The PDK used here is ASAP7 with modified .lib files: the timing, capacitance and power values were changed, while the .lef, .gds and wire RC files are unchanged. All results below are for the modified .lib, and differ from what the original PDK gives.

## src/rtl/wb_regfile.sv

```systemverilog
// Write-back stage and register file.
// Selects the MEM/WB write-back value, commits it to a flop-based register
// file with asynchronous clear, and serves two combinational read ports with
// a same-cycle write-to-read bypass so ID never stalls on a WB write.
module wb_regfile #(
    parameter int DATA_W   = 32,
    parameter int ADDR_W   = 5,
    parameter int ZERO_REG = 1
) (
    input  logic              clk,
    input  logic              reset,
    input  logic              RegWrite_In,
    input  logic              MemtoReg_Select_In,
    input  logic [DATA_W-1:0] readDataMem_In,
    input  logic [DATA_W-1:0] aluResult_In,
    input  logic [ADDR_W-1:0] instruOut2_In,
    input  logic [ADDR_W-1:0] rs_addr,
    input  logic [ADDR_W-1:0] rt_addr,
    output logic [DATA_W-1:0] rs_data,
    output logic [DATA_W-1:0] rt_data,
    output logic [DATA_W-1:0] wb_data,
    output logic              wb_we
);

    localparam int NREG = 2 ** ADDR_W;

    logic [DATA_W-1:0] regs [NREG];
    logic              dest_zero;

    // Write-back source select and qualified write enable.
    // The AND with RegWrite_In comes first so an X destination cannot leak
    // into wb_we when no write is requested.
    always_comb begin
        wb_data   = MemtoReg_Select_In ? readDataMem_In : aluResult_In;
        dest_zero = (ZERO_REG != 0) && (instruOut2_In == '0);
        wb_we     = RegWrite_In & ~reset & ~dest_zero;
    end

    // Storage: async clear on reset, single-edge commit otherwise.
    always_ff @(posedge clk or posedge reset) begin
        if (reset) begin
            for (int i = 0; i < NREG; i++) begin
                regs[i] <= '0;
            end
        end else if (wb_we) begin
            regs[instruOut2_In] <= wb_data;
        end
    end

    // Read port A: reset forces 0, register 0 reads 0, then bypass, then storage.
    always_comb begin
        rs_data = '0;
        if (reset) begin
            rs_data = '0;
        end else if ((ZERO_REG != 0) && (rs_addr == '0)) begin
            rs_data = '0;
        end else if (wb_we & (instruOut2_In == rs_addr)) begin
            rs_data = wb_data;
        end else begin
            rs_data = regs[rs_addr];
        end
    end

    // Read port B: identical rule to port A using rt_addr.
    always_comb begin
        rt_data = '0;
        if (reset) begin
            rt_data = '0;
        end else if ((ZERO_REG != 0) && (rt_addr == '0)) begin
            rt_data = '0;
        end else if (wb_we & (instruOut2_In == rt_addr)) begin
            rt_data = wb_data;
        end else begin
            rt_data = regs[rt_addr];
        end
    end

endmodule

```

## config.mk

```make
export PLATFORM = asap7
export DESIGN_NAME = wb_regfile
export DESIGN_NICKNAME = d
export VERILOG_FILES = /design/src/rtl/wb_regfile.sv
export SDC_FILE = /design/constraint.sdc
export NUM_CORES = 2
export LEC_CHECK = 0
export BUFFER_PORTS_ARGS = -buffer_cell BUFx2_ASAP7_75t_R
export CELL_PAD_IN_SITES_DETAIL_PLACEMENT = 1
export CELL_PAD_IN_SITES_GLOBAL_PLACEMENT = 1
export CORE_UTILIZATION = 50
export CORNER = WC
export CTS_BUF_LIST = BUFx16f_ASAP7_75t_R
export DETAILED_ROUTE_END_ITERATION = 16
export PLACE_DENSITY_LB_ADDON = 0.1
export SLEW_MARGIN = 20
export SYNTH_ARGS = -nofsm -noshare
export SYNTH_HDL_FRONTEND = slang
export SYNTH_SLANG_ARGS = --single-unit
export TNS_END_PERCENT = 1
export WC_NLDM_LIB_FILES = /design/modified/asap7sc7p5t_AO_RVT_SS_nldm_211120.lib /design/modified/asap7sc7p5t_INVBUF_RVT_SS_nldm_220122.lib /design/modified/asap7sc7p5t_OA_RVT_SS_nldm_211120.lib /design/modified/asap7sc7p5t_SIMPLE_RVT_SS_nldm_211120.lib /design/modified/asap7sc7p5t_SEQ_RVT_SS_nldm_220123.lib
```

## constraint.sdc

```tcl
# times in ps, capacitances in fF
create_clock -name clk -period 7360 [get_ports clk]
set_input_delay 736 -clock clk [delete_from_list [all_inputs] [get_ports clk]]
set_output_delay 736 -clock clk [all_outputs]
set_load 0.5 [all_outputs]
```

## asap7_excerpts/config.mk

```make
# From asap7/config.mk (excerpt)
# The design's config.mk overrides what is set with ?=.
export DONT_USE_CELLS          = *x1p*_ASAP7* *xp*_ASAP7*
export DONT_USE_CELLS          += SDF* ICG*
export PLACE_DENSITY ?= 0.60
export MIN_ROUTING_LAYER       ?= M2
export MIN_CLK_ROUTING_LAYER   ?= M4
export MAX_ROUTING_LAYER       ?= M7
```

## asap7_excerpts/tech.lef

```lef
# From asap7/lef/asap7_tech_1x_201209.lef (excerpt)
LAYER M2
  TYPE ROUTING ;
  DIRECTION HORIZONTAL ;
  WIDTH 0.018 ;
  PITCH 0.045 0.036 ;
END M2
LAYER M3
  TYPE ROUTING ;
  DIRECTION VERTICAL ;
  PITCH 0.036 ;
  WIDTH 0.018 ;
END M3
LAYER M4
  TYPE ROUTING ;
  DIRECTION HORIZONTAL ;
  PITCH 0.048 ;
  WIDTH 0.024 ;
END M4
LAYER M5
  TYPE ROUTING ;
  DIRECTION VERTICAL ;
  PITCH 0.048 ;
  WIDTH 0.024 ;
END M5
LAYER M6
  TYPE ROUTING ;
  DIRECTION HORIZONTAL ;
  PITCH 0.064 ;
  WIDTH 0.032 ;
END M6
LAYER M7
  TYPE ROUTING ;
  DIRECTION VERTICAL ;
  PITCH 0.064 ;
  WIDTH 0.032 ;
  TYPE ROUTING ;
  DIRECTION VERTICAL ;
END M7
# From asap7/lef/asap7sc7p5t_28_R_1x_220121a.lef (excerpt)
SITE asap7sc7p5t
  CLASS CORE ;
  SIZE 0.054 BY 0.270 ;
END asap7sc7p5t
```

## asap7_excerpts/setRC.tcl

```tcl
# From asap7/setRC.tcl (excerpt)
# kohm/um and fF/um, for estimates until the routed wires are extracted.
set_layer_rc -layer M2 -resistance 4.62311E-02 -capacitance 1.84542E-01
set_layer_rc -layer M3 -resistance 3.63251E-02 -capacitance 1.53955E-01
set_layer_rc -layer M4 -resistance 2.03083E-02 -capacitance 1.89434E-01
set_layer_rc -layer M5 -resistance 1.93005E-02 -capacitance 1.71593E-01
set_layer_rc -layer M6 -resistance 1.18619E-02 -capacitance 1.76146E-01
set_layer_rc -layer M7 -resistance 1.25311E-02 -capacitance 1.47030E-01
set_wire_rc -signal -resistance 3.23151E-02 -capacitance 1.73323E-01
set_wire_rc -clock -resistance 5.13971E-02 -capacitance 1.44549E-01
```

## asap7_excerpts/modified/cells.lib

```liberty
/* modified .lib: these are not the original PDK's values */
/* Excerpt of the modified library that the flow read. Cells: for some kinds of gate, the type with
   the most total area after synthesis. It also covers part of the worst setup path after synthesis.
   Some of that path's arcs have their delay table, with only the index points near the path's slews
   and loads. Where several tables fit an arc's edges, the slowest sets its delay; tables that set
   no delay on this path are left out. The other tables are samples, cut to their first index
   points. All files have the units and conditions of the first. Other cells, attributes and tables
   are omitted. */
/* /design/modified/asap7sc7p5t_AO_RVT_SS_nldm_211120.lib (modified) */
library (asap7sc7p5t_AO_RVT_SS_nldm_211120) {
  delay_model : table_lookup;
  capacitive_load_unit (1,ff);
  leakage_power_unit : "1pW";
  time_unit : "1ps";
  voltage_unit : "1V";
  input_threshold_pct_fall : 50;
  input_threshold_pct_rise : 50;
  nom_voltage : 0.63;
  output_threshold_pct_fall : 50;
  output_threshold_pct_rise : 50;
  slew_lower_threshold_pct_fall : 10;
  slew_lower_threshold_pct_rise : 10;
  slew_upper_threshold_pct_fall : 90;
  slew_upper_threshold_pct_rise : 90;
  lu_table_template (delay_template_7x7_x1) {
    variable_1 : input_net_transition;
    variable_2 : total_output_net_capacitance;
  }
  cell (AO21x1_ASAP7_75t_R) {
    area : 0.08748;
    leakage_power () {
      value : 1308.37;
    }
    pin (Y) {
      direction : output;
      function : "(A1 * A2) + (B)";
      timing () {
        related_pin : "A1";
        timing_sense : positive_unate;
        timing_type : combinational;
        cell_rise (delay_template_7x7_x1) {
          index_1 ("5, 10, 20");
          index_2 ("0.72, 1.44, 2.88");
          values ( \
            "39.4939, 47.898, 63.3815", \
            "41.515, 49.924, 65.4053", \
            "45.4239, 53.778, 69.2645" \
          );
        }
      }
    }
    pin (A1) {
      direction : input;
      capacitance : 0.565957;
      rise_capacitance : 0.565957;
      fall_capacitance : 0.557766;
    }
    pin (A2) {
      direction : input;
      capacitance : 0.581077;
      rise_capacitance : 0.580815;
      fall_capacitance : 0.581077;
    }
    pin (B) {
      direction : input;
      capacitance : 0.582055;
      rise_capacitance : 0.577875;
      fall_capacitance : 0.582055;
    }
  }
}
/* /design/modified/asap7sc7p5t_INVBUF_RVT_SS_nldm_220122.lib (modified) */
library (asap7sc7p5t_INVBUF_RVT_SS_nldm_211120) {
  lu_table_template (delay_template_7x7_x1) {
    variable_1 : input_net_transition;
    variable_2 : total_output_net_capacitance;
  }
  cell (BUFx2_ASAP7_75t_R) {
    area : 0.0729;
    leakage_power () {
      value : 1263.55;
    }
    pin (Y) {
      direction : output;
      function : "A";
      timing () {
        related_pin : "A";
        timing_sense : positive_unate;
        timing_type : combinational;
        cell_rise (delay_template_7x7_x1) {
          index_1 ("80, 160, 320");
          index_2 ("2.88, 5.76, 11.52, 23.04");
          values ( \
            "49.7197, 59.0347, 76.8352, 111.88", \
            "63.3715, 72.7574, 90.6651, 125.702", \
            "82.0511, 91.9987, 109.67, 144.737" \
          );
        }
      }
    }
    pin (A) {
      direction : input;
      capacitance : 0.57741;
      rise_capacitance : 0.57741;
      fall_capacitance : 0.577267;
    }
  }
  cell (INVx1_ASAP7_75t_R) {
    area : 0.04374;
    leakage_power () {
      value : 480.867;
    }
    pin (Y) {
      direction : output;
      function : "!A";
    }
    pin (A) {
      direction : input;
      capacitance : 0.71767;
      rise_capacitance : 0.71767;
      fall_capacitance : 0.716859;
    }
  }
  cell (INVx2_ASAP7_75t_R) {
    area : 0.05832;
    pin (Y) {
      direction : output;
      function : "!A";
      timing () {
        related_pin : "A";
        timing_sense : negative_unate;
        timing_type : combinational;
        cell_rise (delay_template_7x7_x1) {
          index_1 ("5, 10");
          index_2 ("23.04, 46.08, 92.16");
          values ( \
            "109.908, 213.072, 419.318", \
            "112.364, 215.459, 421.712" \
          );
        }
      }
    }
    pin (A) {
      direction : input;
      capacitance : 1.37561;
      rise_capacitance : 1.37561;
      fall_capacitance : 1.37349;
    }
  }
}
/* /design/modified/asap7sc7p5t_OA_RVT_SS_nldm_211120.lib (modified) */
library (asap7sc7p5t_OA_RVT_SS_nldm_211120) {
  lu_table_template (delay_template_7x7_x1) {
    variable_1 : input_net_transition;
    variable_2 : total_output_net_capacitance;
  }
  power_lut_template (power_template_7x7_x1) {
    variable_1 : input_transition_time;
    variable_2 : total_output_net_capacitance;
  }
  cell (OA21x2_ASAP7_75t_R) {
    area : 0.10206;
    leakage_power () {
      value : 2021.5;
    }
    pin (Y) {
      direction : output;
      function : "(A1 * B) + (A2 * B)";
      timing () {
        related_pin : "B";
        timing_sense : positive_unate;
        timing_type : combinational;
        when : "(A1 * !A2)";
        cell_rise (delay_template_7x7_x1) {
          index_1 ("40, 80, 160, 320");
          index_2 ("1.44, 2.88, 5.76, 11.52");
          values ( \
            "70.3281, 80.4613, 98.1925, 131.359", \
            "84.7728, 95.2014, 113.259, 146.543", \
            "105.806, 116.711, 135.085, 168.641", \
            "136.283, 148.104, 167.319, 201.288" \
          );
        }
      }
      internal_power () {
        related_pin : "B";
        when : "(!A1 * A2)";
        rise_power (power_template_7x7_x1) {
          index_1 ("5, 10, 20");
          index_2 ("1.44, 2.88");
          values ( \
            "0.184456, 0.192559", \
            "0.181876, 0.189693", \
            "0.177517, 0.184596" \
          );
        }
      }
    }
    pin (A1) {
      direction : input;
      capacitance : 0.533525;
      rise_capacitance : 0.528664;
      fall_capacitance : 0.533525;
    }
    pin (A2) {
      direction : input;
      capacitance : 0.564641;
      rise_capacitance : 0.564641;
      fall_capacitance : 0.563831;
    }
    pin (B) {
      direction : input;
      capacitance : 0.552872;
      rise_capacitance : 0.552872;
      fall_capacitance : 0.546569;
    }
  }
  cell (OA31x2_ASAP7_75t_R) {
    area : 0.2187;
    pin (Y) {
      direction : output;
      function : "(A1 * B1) + (A2 * B1) + (A3 * B1)";
      timing () {
        related_pin : "B1";
        timing_sense : positive_unate;
        timing_type : combinational;
        when : "(A1 * !A2 * !A3)";
        cell_rise (delay_template_7x7_x1) {
          index_1 ("20, 40, 80");
          index_2 ("1.44, 2.88, 5.76");
          values ( \
            "77.2313, 88.3801, 107.109", \
            "86.4754, 97.5751, 116.332", \
            "103.144, 114.384, 133.213" \
          );
        }
      }
    }
    pin (A1) {
      direction : input;
      capacitance : 0.853996;
      rise_capacitance : 0.843647;
      fall_capacitance : 0.853996;
    }
    pin (A2) {
      direction : input;
      capacitance : 0.858425;
      rise_capacitance : 0.850475;
      fall_capacitance : 0.858425;
    }
    pin (A3) {
      direction : input;
      capacitance : 1.04425;
      rise_capacitance : 1.04425;
      fall_capacitance : 1.04099;
    }
    pin (B1) {
      direction : input;
      capacitance : 0.484804;
      rise_capacitance : 0.484804;
      fall_capacitance : 0.478875;
    }
  }
}
/* /design/modified/asap7sc7p5t_SIMPLE_RVT_SS_nldm_211120.lib (modified) */
library (asap7sc7p5t_SIMPLE_RVT_SS_nldm_211120) {
  lu_table_template (delay_template_7x7_x1) {
    variable_1 : input_net_transition;
    variable_2 : total_output_net_capacitance;
  }
  power_lut_template (power_template_7x7_x1) {
    variable_1 : input_transition_time;
    variable_2 : total_output_net_capacitance;
  }
  cell (AND2x2_ASAP7_75t_R) {
    area : 0.08748;
    leakage_power () {
      value : 1061.48;
    }
    pin (Y) {
      direction : output;
      function : "(A * B)";
      timing () {
        related_pin : "A";
        timing_sense : positive_unate;
        timing_type : combinational;
        cell_rise (delay_template_7x7_x1) {
          index_1 ("5, 10");
          index_2 ("1.44, 2.88");
          values ( \
            "29.7482, 35.713", \
            "31.2473, 37.2092" \
          );
        }
      }
    }
    pin (A) {
      direction : input;
      capacitance : 0.519095;
      rise_capacitance : 0.519095;
      fall_capacitance : 0.507099;
    }
    pin (B) {
      direction : input;
      capacitance : 0.56885;
      rise_capacitance : 0.56827;
      fall_capacitance : 0.56885;
    }
  }
  cell (NAND2x1_ASAP7_75t_R) {
    area : 0.08748;
    leakage_power () {
      value : 611.94;
    }
    pin (Y) {
      direction : output;
      function : "(!A) + (!B)";
      timing () {
        related_pin : "A";
        timing_sense : negative_unate;
        timing_type : combinational;
        cell_rise (delay_template_7x7_x1) {
          index_1 ("5, 10, 20");
          index_2 ("0.72, 1.44");
          values ( \
            "20.6818, 27.2397", \
            "22.9535, 29.5678", \
            "27.8414, 34.4155" \
          );
        }
      }
      internal_power () {
        related_pin : "B";
        rise_power (power_template_7x7_x1) {
          index_1 ("5, 10, 20");
          index_2 ("0.72, 1.44, 2.88");
          values ( \
            "0.205929, 0.21237, 0.217056", \
            "0.197472, 0.205537, 0.211123", \
            "0.190904, 0.195255, 0.203398" \
          );
        }
      }
    }
    pin (A) {
      direction : input;
      capacitance : 0.943397;
      rise_capacitance : 0.943397;
      fall_capacitance : 0.910268;
    }
    pin (B) {
      direction : input;
      capacitance : 0.942933;
      rise_capacitance : 0.942839;
      fall_capacitance : 0.942933;
    }
  }
  cell (NOR2x1_ASAP7_75t_R) {
    area : 0.08748;
    leakage_power () {
      value : 689.79;
    }
    pin (Y) {
      direction : output;
      function : "(!A * !B)";
      timing () {
        related_pin : "A";
        timing_sense : negative_unate;
        timing_type : combinational;
        cell_rise (delay_template_7x7_x1) {
          index_1 ("5, 10, 20");
          index_2 ("0.72, 1.44");
          values ( \
            "24.2638, 32.355", \
            "27.1036, 35.2548", \
            "32.0198, 40.2319" \
          );
        }
      }
    }
    pin (A) {
      direction : input;
      capacitance : 0.893195;
      rise_capacitance : 0.867437;
      fall_capacitance : 0.893195;
    }
    pin (B) {
      direction : input;
      capacitance : 0.907871;
      rise_capacitance : 0.907871;
      fall_capacitance : 0.906234;
    }
  }
  cell (OR3x1_ASAP7_75t_R) {
    area : 0.08748;
    leakage_power () {
      value : 636.922;
    }
    pin (Y) {
      direction : output;
      function : "(A) + (B) + (C)";
      timing () {
        related_pin : "A";
        timing_sense : positive_unate;
        timing_type : combinational;
        cell_rise (delay_template_7x7_x1) {
          index_1 ("5, 10");
          index_2 ("0.72, 1.44, 2.88");
          values ( \
            "18.6733, 23.4039, 32.4687", \
            "20.3661, 25.12, 34.2275" \
          );
        }
      }
    }
    pin (A) {
      direction : input;
      capacitance : 0.571146;
      rise_capacitance : 0.571146;
      fall_capacitance : 0.570377;
    }
    pin (B) {
      direction : input;
      capacitance : 0.531339;
      rise_capacitance : 0.524481;
      fall_capacitance : 0.531339;
    }
    pin (C) {
      direction : input;
      capacitance : 0.531881;
      rise_capacitance : 0.52259;
      fall_capacitance : 0.531881;
    }
  }
  cell (TIEHIx1_ASAP7_75t_R) {
    area : 0.04374;
    leakage_power () {
      value : 0.970527;
    }
    pin (H) {
      direction : output;
      function : "1";
    }
  }
  cell (XNOR2x2_ASAP7_75t_R) {
    area : 0.16038;
    leakage_power () {
      value : 2492.77;
    }
    pin (Y) {
      direction : output;
      function : "(A * B) + (!A * !B)";
      timing () {
        related_pin : "A";
        timing_sense : positive_unate;
        timing_type : combinational;
        when : "B";
        cell_rise (delay_template_7x7_x1) {
          index_1 ("5, 10");
          index_2 ("1.44, 2.88, 5.76");
          values ( \
            "45.1163, 53.4425, 67.8287", \
            "46.9886, 55.3178, 69.7054" \
          );
        }
      }
    }
    pin (A) {
      direction : input;
      capacitance : 1.04654;
      rise_capacitance : 1.0456;
      fall_capacitance : 1.04654;
    }
    pin (B) {
      direction : input;
      capacitance : 0.996198;
      rise_capacitance : 0.996198;
      fall_capacitance : 0.897432;
    }
  }
}
/* /design/modified/asap7sc7p5t_SEQ_RVT_SS_nldm_220123.lib (modified) */
library (asap7sc7p5t_SEQ_RVT_SS_nldm_220123) {
  lu_table_template (delay_template_7x7) {
    variable_1 : input_net_transition;
    variable_2 : total_output_net_capacitance;
  }
  power_lut_template (passive_power_template_7x1) {
    variable_1 : input_transition_time;
  }
  cell (DFFASRHQNx1_ASAP7_75t_R) {
    area : 0.37908;
    leakage_power () {
      value : 2162.37;
    }
    pin (QN) {
      direction : output;
      function : "IQN";
      timing () {
        related_pin : "CLK";
        timing_sense : non_unate;
        timing_type : rising_edge;
        cell_rise (delay_template_7x7) {
          index_1 ("5, 10");
          index_2 ("0.72, 1.44");
          values ( \
            "112.363, 124.477", \
            "115.107, 127.244" \
          );
        }
      }
    }
    pin (CLK) {
      direction : input;
      capacitance : 0.407943;
      rise_capacitance : 0.407943;
      fall_capacitance : 0.407392;
      internal_power () {
        when : "(!D * !RESETN * !SETN * !QN)";
        rise_power (passive_power_template_7x1) {
          index_1 ("5, 10");
          values ( \
            "0.231372, 0.229659" \
          );
        }
      }
    }
    pin (D) {
      direction : input;
      capacitance : 0.496142;
      rise_capacitance : 0.496142;
      fall_capacitance : 0.490391;
    }
    pin (RESETN) {
      direction : input;
      capacitance : 0.661783;
      rise_capacitance : 0.661783;
      fall_capacitance : 0.659002;
    }
    pin (SETN) {
      direction : input;
      capacitance : 0.964825;
      rise_capacitance : 0.964825;
      fall_capacitance : 0.964346;
    }
    ff (IQN,IQNN) {
      clear : "!SETN";
      clocked_on : "CLK";
      next_state : "!D";
      preset : "!RESETN";
    }
  }
}
```

Results with the modified .lib:
Cells and area after synthesis, for the excerpt's cell types
{"cell": "DFFASRHQNx1", "n": 992, "total_area_um2": 376.047}
{"cell": "NAND2x1", "n": 1508, "total_area_um2": 131.920}
{"cell": "OA21x2", "n": 1211, "total_area_um2": 123.595}
{"cell": "AO21x1", "n": 560, "total_area_um2": 48.989}
{"cell": "BUFx2", "n": 635, "total_area_um2": 46.292}
{"cell": "INVx1", "n": 549, "total_area_um2": 24.013}
{"cell": "AND2x2", "n": 99, "total_area_um2": 8.661}
{"cell": "OR3x1", "n": 99, "total_area_um2": 8.661}
{"cell": "NOR2x1", "n": 89, "total_area_um2": 7.786}
{"cell": "OA31x2", "n": 19, "total_area_um2": 4.155}
{"cell": "XNOR2x2", "n": 8, "total_area_um2": 1.283}
{"cell": "INVx2", "n": 3, "total_area_um2": 0.175}
{"cell": "TIEHIx1", "n": 1, "total_area_um2": 0.044}
{"cell": "other types (27)", "n": 1352, "total_area_um2": 156.064}
{"cell": "all cells", "n": 7125, "total_area_um2": 937.684}

Cell delays on the worst setup path before layout
OpenSTA, ideal clock, no wires.
{"block": "synth_launch", "kind": "input-to-output", "port_arrival_ps": 736.0}
{"cell": "INVx2", "arc": "A -> Y", "edge_in_out": "fall -> rise", "in_slew_ps": 0.0, "output_load_fF": 659.45, "cell_delay_ps": 2955.9}
{"cell": "OA21x2", "arc": "B -> Y", "edge_in_out": "rise -> rise", "in_slew_ps": 6533.0, "output_load_fF": 2.89, "cell_delay_ps": 1367.3}
{"cell": "BUFx2", "arc": "A -> Y", "edge_in_out": "rise -> rise", "in_slew_ps": 368.2, "output_load_fF": 6.85, "cell_delay_ps": 101.1}
{"cell": "OA21x2", "arc": "B -> Y", "edge_in_out": "rise -> rise", "in_slew_ps": 58.8, "output_load_fF": 0.48, "cell_delay_ps": 70.3}
{"cell": "OA31x2", "arc": "B1 -> Y", "edge_in_out": "rise -> rise", "in_slew_ps": 27.3, "output_load_fF": 0.50, "cell_delay_ps": 73.3}
{"block": "synth_path_end", "arrival_time_ps": 5303.9, "required_ps": 6624.0, "setup_slack_ps": 1320.1}

Results with the modified .lib:
==> metrics.md <==
| Metric | Value |
|---|---|
| CP required | 6624 ps |
| Later-pin clock latency in the skew report | 126 ps |
| DP Wirelength | 20410 um |
| Setup violators final | 0 |
| Tot Pwr | 393.7 uW |
| H-tree depth | 2 |
| Maximum achievable frequency | 383.9 MHz |
| Post-synthesis register bit count | 992 |
| Register with the most flip-flops | regs |
| Crit-path slowest cell | BUFx2 |
| CP Capture Type | output pin |
| Number of port buffers | 179 |
| Worst path cell trace | BUFx8, BUFx5, BUFx5, BUFx2, NAND2x1, OA211x2, AO21x1, OA211x2, OA211x2, AO21x1, BUFx2 |
| Vias per Instance | 9.401 |
| Number of antenna diodes | 0 |
| Total core area | 1869 sq um |
| Regs by FF count | regs (992) |
| Count of TritonRoute iterations in the first routing pass | 5 |
| Largest stage delay, worst path | 155 ps |
| Synth-to-layout area growth | 6.577% |
| RSZ-0062 raised after global routing | no |
| VDD IR-drop max | 0.0002609 V |
| Worst path most repeated cell | OA211x2 |
| CTS tree | built |
| Boundary Pins | 180 |
| Most frequent cells in the layout | 1508 x NAND2x1, 1211 x OA21x2, 992 x DFFASRHQNx1, 992 x TIEHIx1, 778 x OA211x2 |
| Number of global-route vias before repair | 66.15k |
| Clock Tree Buf Depth | 3 |
| Endpoints failing hold | 0 |
| Routed wire length per instance | 4.050 um |
| Setup TNS | 0 ps |
| Power Density | 394.0 nW/um^2 |
| Yosys cell types | 40 |
| MaxCap Viol Count | 0 |
| Hold Slack | 171.5 ps |
| CP bufs+invs | 5 |
| Clk sink count | 992 |
| Async set or reset register ratio after synthesis | 100.0% |
| Synth Cell Area | 937.7 sq um |
| CTS Buf Count | 55 |
| Period minus WS final | 2605 ps |
| Warnings from Yosys | 1 |
| Status | finished, final reports clean |
| Worst Hold Class | reg -> reg |
| Synth Flop Type | DFFASRHQNx1 |
| Max Fanout on Critical Path | 64 |
| Row cnt | 160 |
| Drt initial violations | 2367 |
| Clk root buf | BUFx16f |
| Clk_skew | 0 ps |
| Mapped Cells | 7125 |
| Gr usage total | 18.89% |
| Post-CTS Setup Bufs | 0 |
| Max reg flops | 992 |
| Remaining Overflow, GRT | 0 |
| WP data arrival | 1869 ps |
| Initial Util | 50.18% |
| Die extent in x | 45.31 um |
| Worst-path clk slew | 22 ps |
| Sequential area share after synthesis | 40.10% |
| Crit share post-route | 35.39% |
| Detail Route Antenna Nets | 0 |
| Post-cts gate resize count | 0 |
| Detailed Route WL | 33580 um |
| DP Area | 970.7 sq um |
| Crit path kind | in -> out |
| Final core occ | 53.48% |
| Die height | 45.31 um |
| Nets | 7932 |
| Largest net degree at the start of global routing | 122 |
| DIE AREA | 2053 sq um |
| Vias post-DR | 77.95k |
| Proportion of layout cells with a drive suffix above 1 | 34.71% |
| Synth Area per Inst | 0.1316 sq um |
| Hold-fix buffers, CTS | 0 |
| Most common cell after layout, fill and taps aside | NAND2x1 |
| Fin. max-slew vios | 0 |
| Delay-heaviest family, CP | compound AO/OA/AOI/OAI gates |
| Worst-Margin Slew | 301.5 ps |
| Post-route cell area | 999.4 sq um |
| RePlAce Congestion | 0.6046 |
| First-pass GRT wire length | 46020 um |
| Slew headroom | 5.792% |
| Leak pwr | 6.568 uW |
| # DRC | 0 |
| Crit path launch type | input port |
==> worst register-to-register path, stage by stage, from the launching register on <==
cell         delay [ps]
DFFASRHQNx1         156
INVx1                53
AO21x1               56
OA21x2               62
==> Yosys cell counts, drive strengths merged (83+ instances only) <==
master     number  area (sq um)
OA211         778         90.75
AO221          91         13.27
DFFASRHQN     992         376.0
NOR2           91         8.077
BUF           734         56.09
AO21          560         48.99
OR2            83         7.261
INV           554         24.35
OA21         1211         123.6
NAND2        1508         131.9
OR3            99         8.661
AND2           99         8.661
==> layer usage <==
metal / vias up / routed length, um / GRT usage (%)
M1: 24886 / - / -
M2: 45437 / 10310 / 42.08
M3: 7007 / 16860 / 40.57
M4: 617 / 5318 / 5.851
M5: 6 / 1098 / 3.724
M6: 0 / 2 / 0
M7: - / 0 / 0
==> where the power goes <==
group	internal (uW)	total, uW	switching (uW)
logic	74.4	133	53.8
registers	153	173	19.1
clock network	41.4	87.7	46.0
total	268	394	119
==> area by class of cell <==
type,instances,area (sq um)
Multi-Input combinational cell,4844,481.6
Fill cell,13066,869.2
Tap cell,401,11.69
Tie cell,992,43.39
Inverter,554,24.80
Sequential cell,992,376.0
Clock buffer,59,18.92
Clock inverter,40,2.027
Timing Repair Buffer,410,40.85
==> path summary, 6_finish.rpt <==
path / startpoint / endpoint / slack (ps) / depth (start not counted)
min in group asynchronous: reset / regs[777] / 626 / 2
hold reg to reg: regs[961] / regs[961] / 172 / 2
max in group asynchronous: reset / regs[764] / 6193 / 7
setup / recovery: rs_addr[1] / rs_data[14] / 4755 / 11
setup reg to reg: regs[472] / regs[472] / 6989 / 3
hold / removal: regs[961] / regs[961] / 172 / 2
==> cells by family (layout without fill, tap and decap cells) <==
logic type,count (synthesis),count (layout),share of synthesized area (%)
AOI/OAI and AO/OA,2823,2823,32.18
xor gates and xnor gates,9,9,0.1555
other,1,992,0.004665
buffers and inverters,1288,1063,8.578
DFF,992,992,40.10
and+or+nand+nor,2012,2012,18.98
==> through the flow <==
step,std cells,worst slack (ps)
global placement,8163,4831
CTS,8266,4836
finish,8292,4755
floorplan,8116,1320
detailed placement,8167,4832
global route,8292,4778
Note: power is estimated with default switching activity, not from simulation.
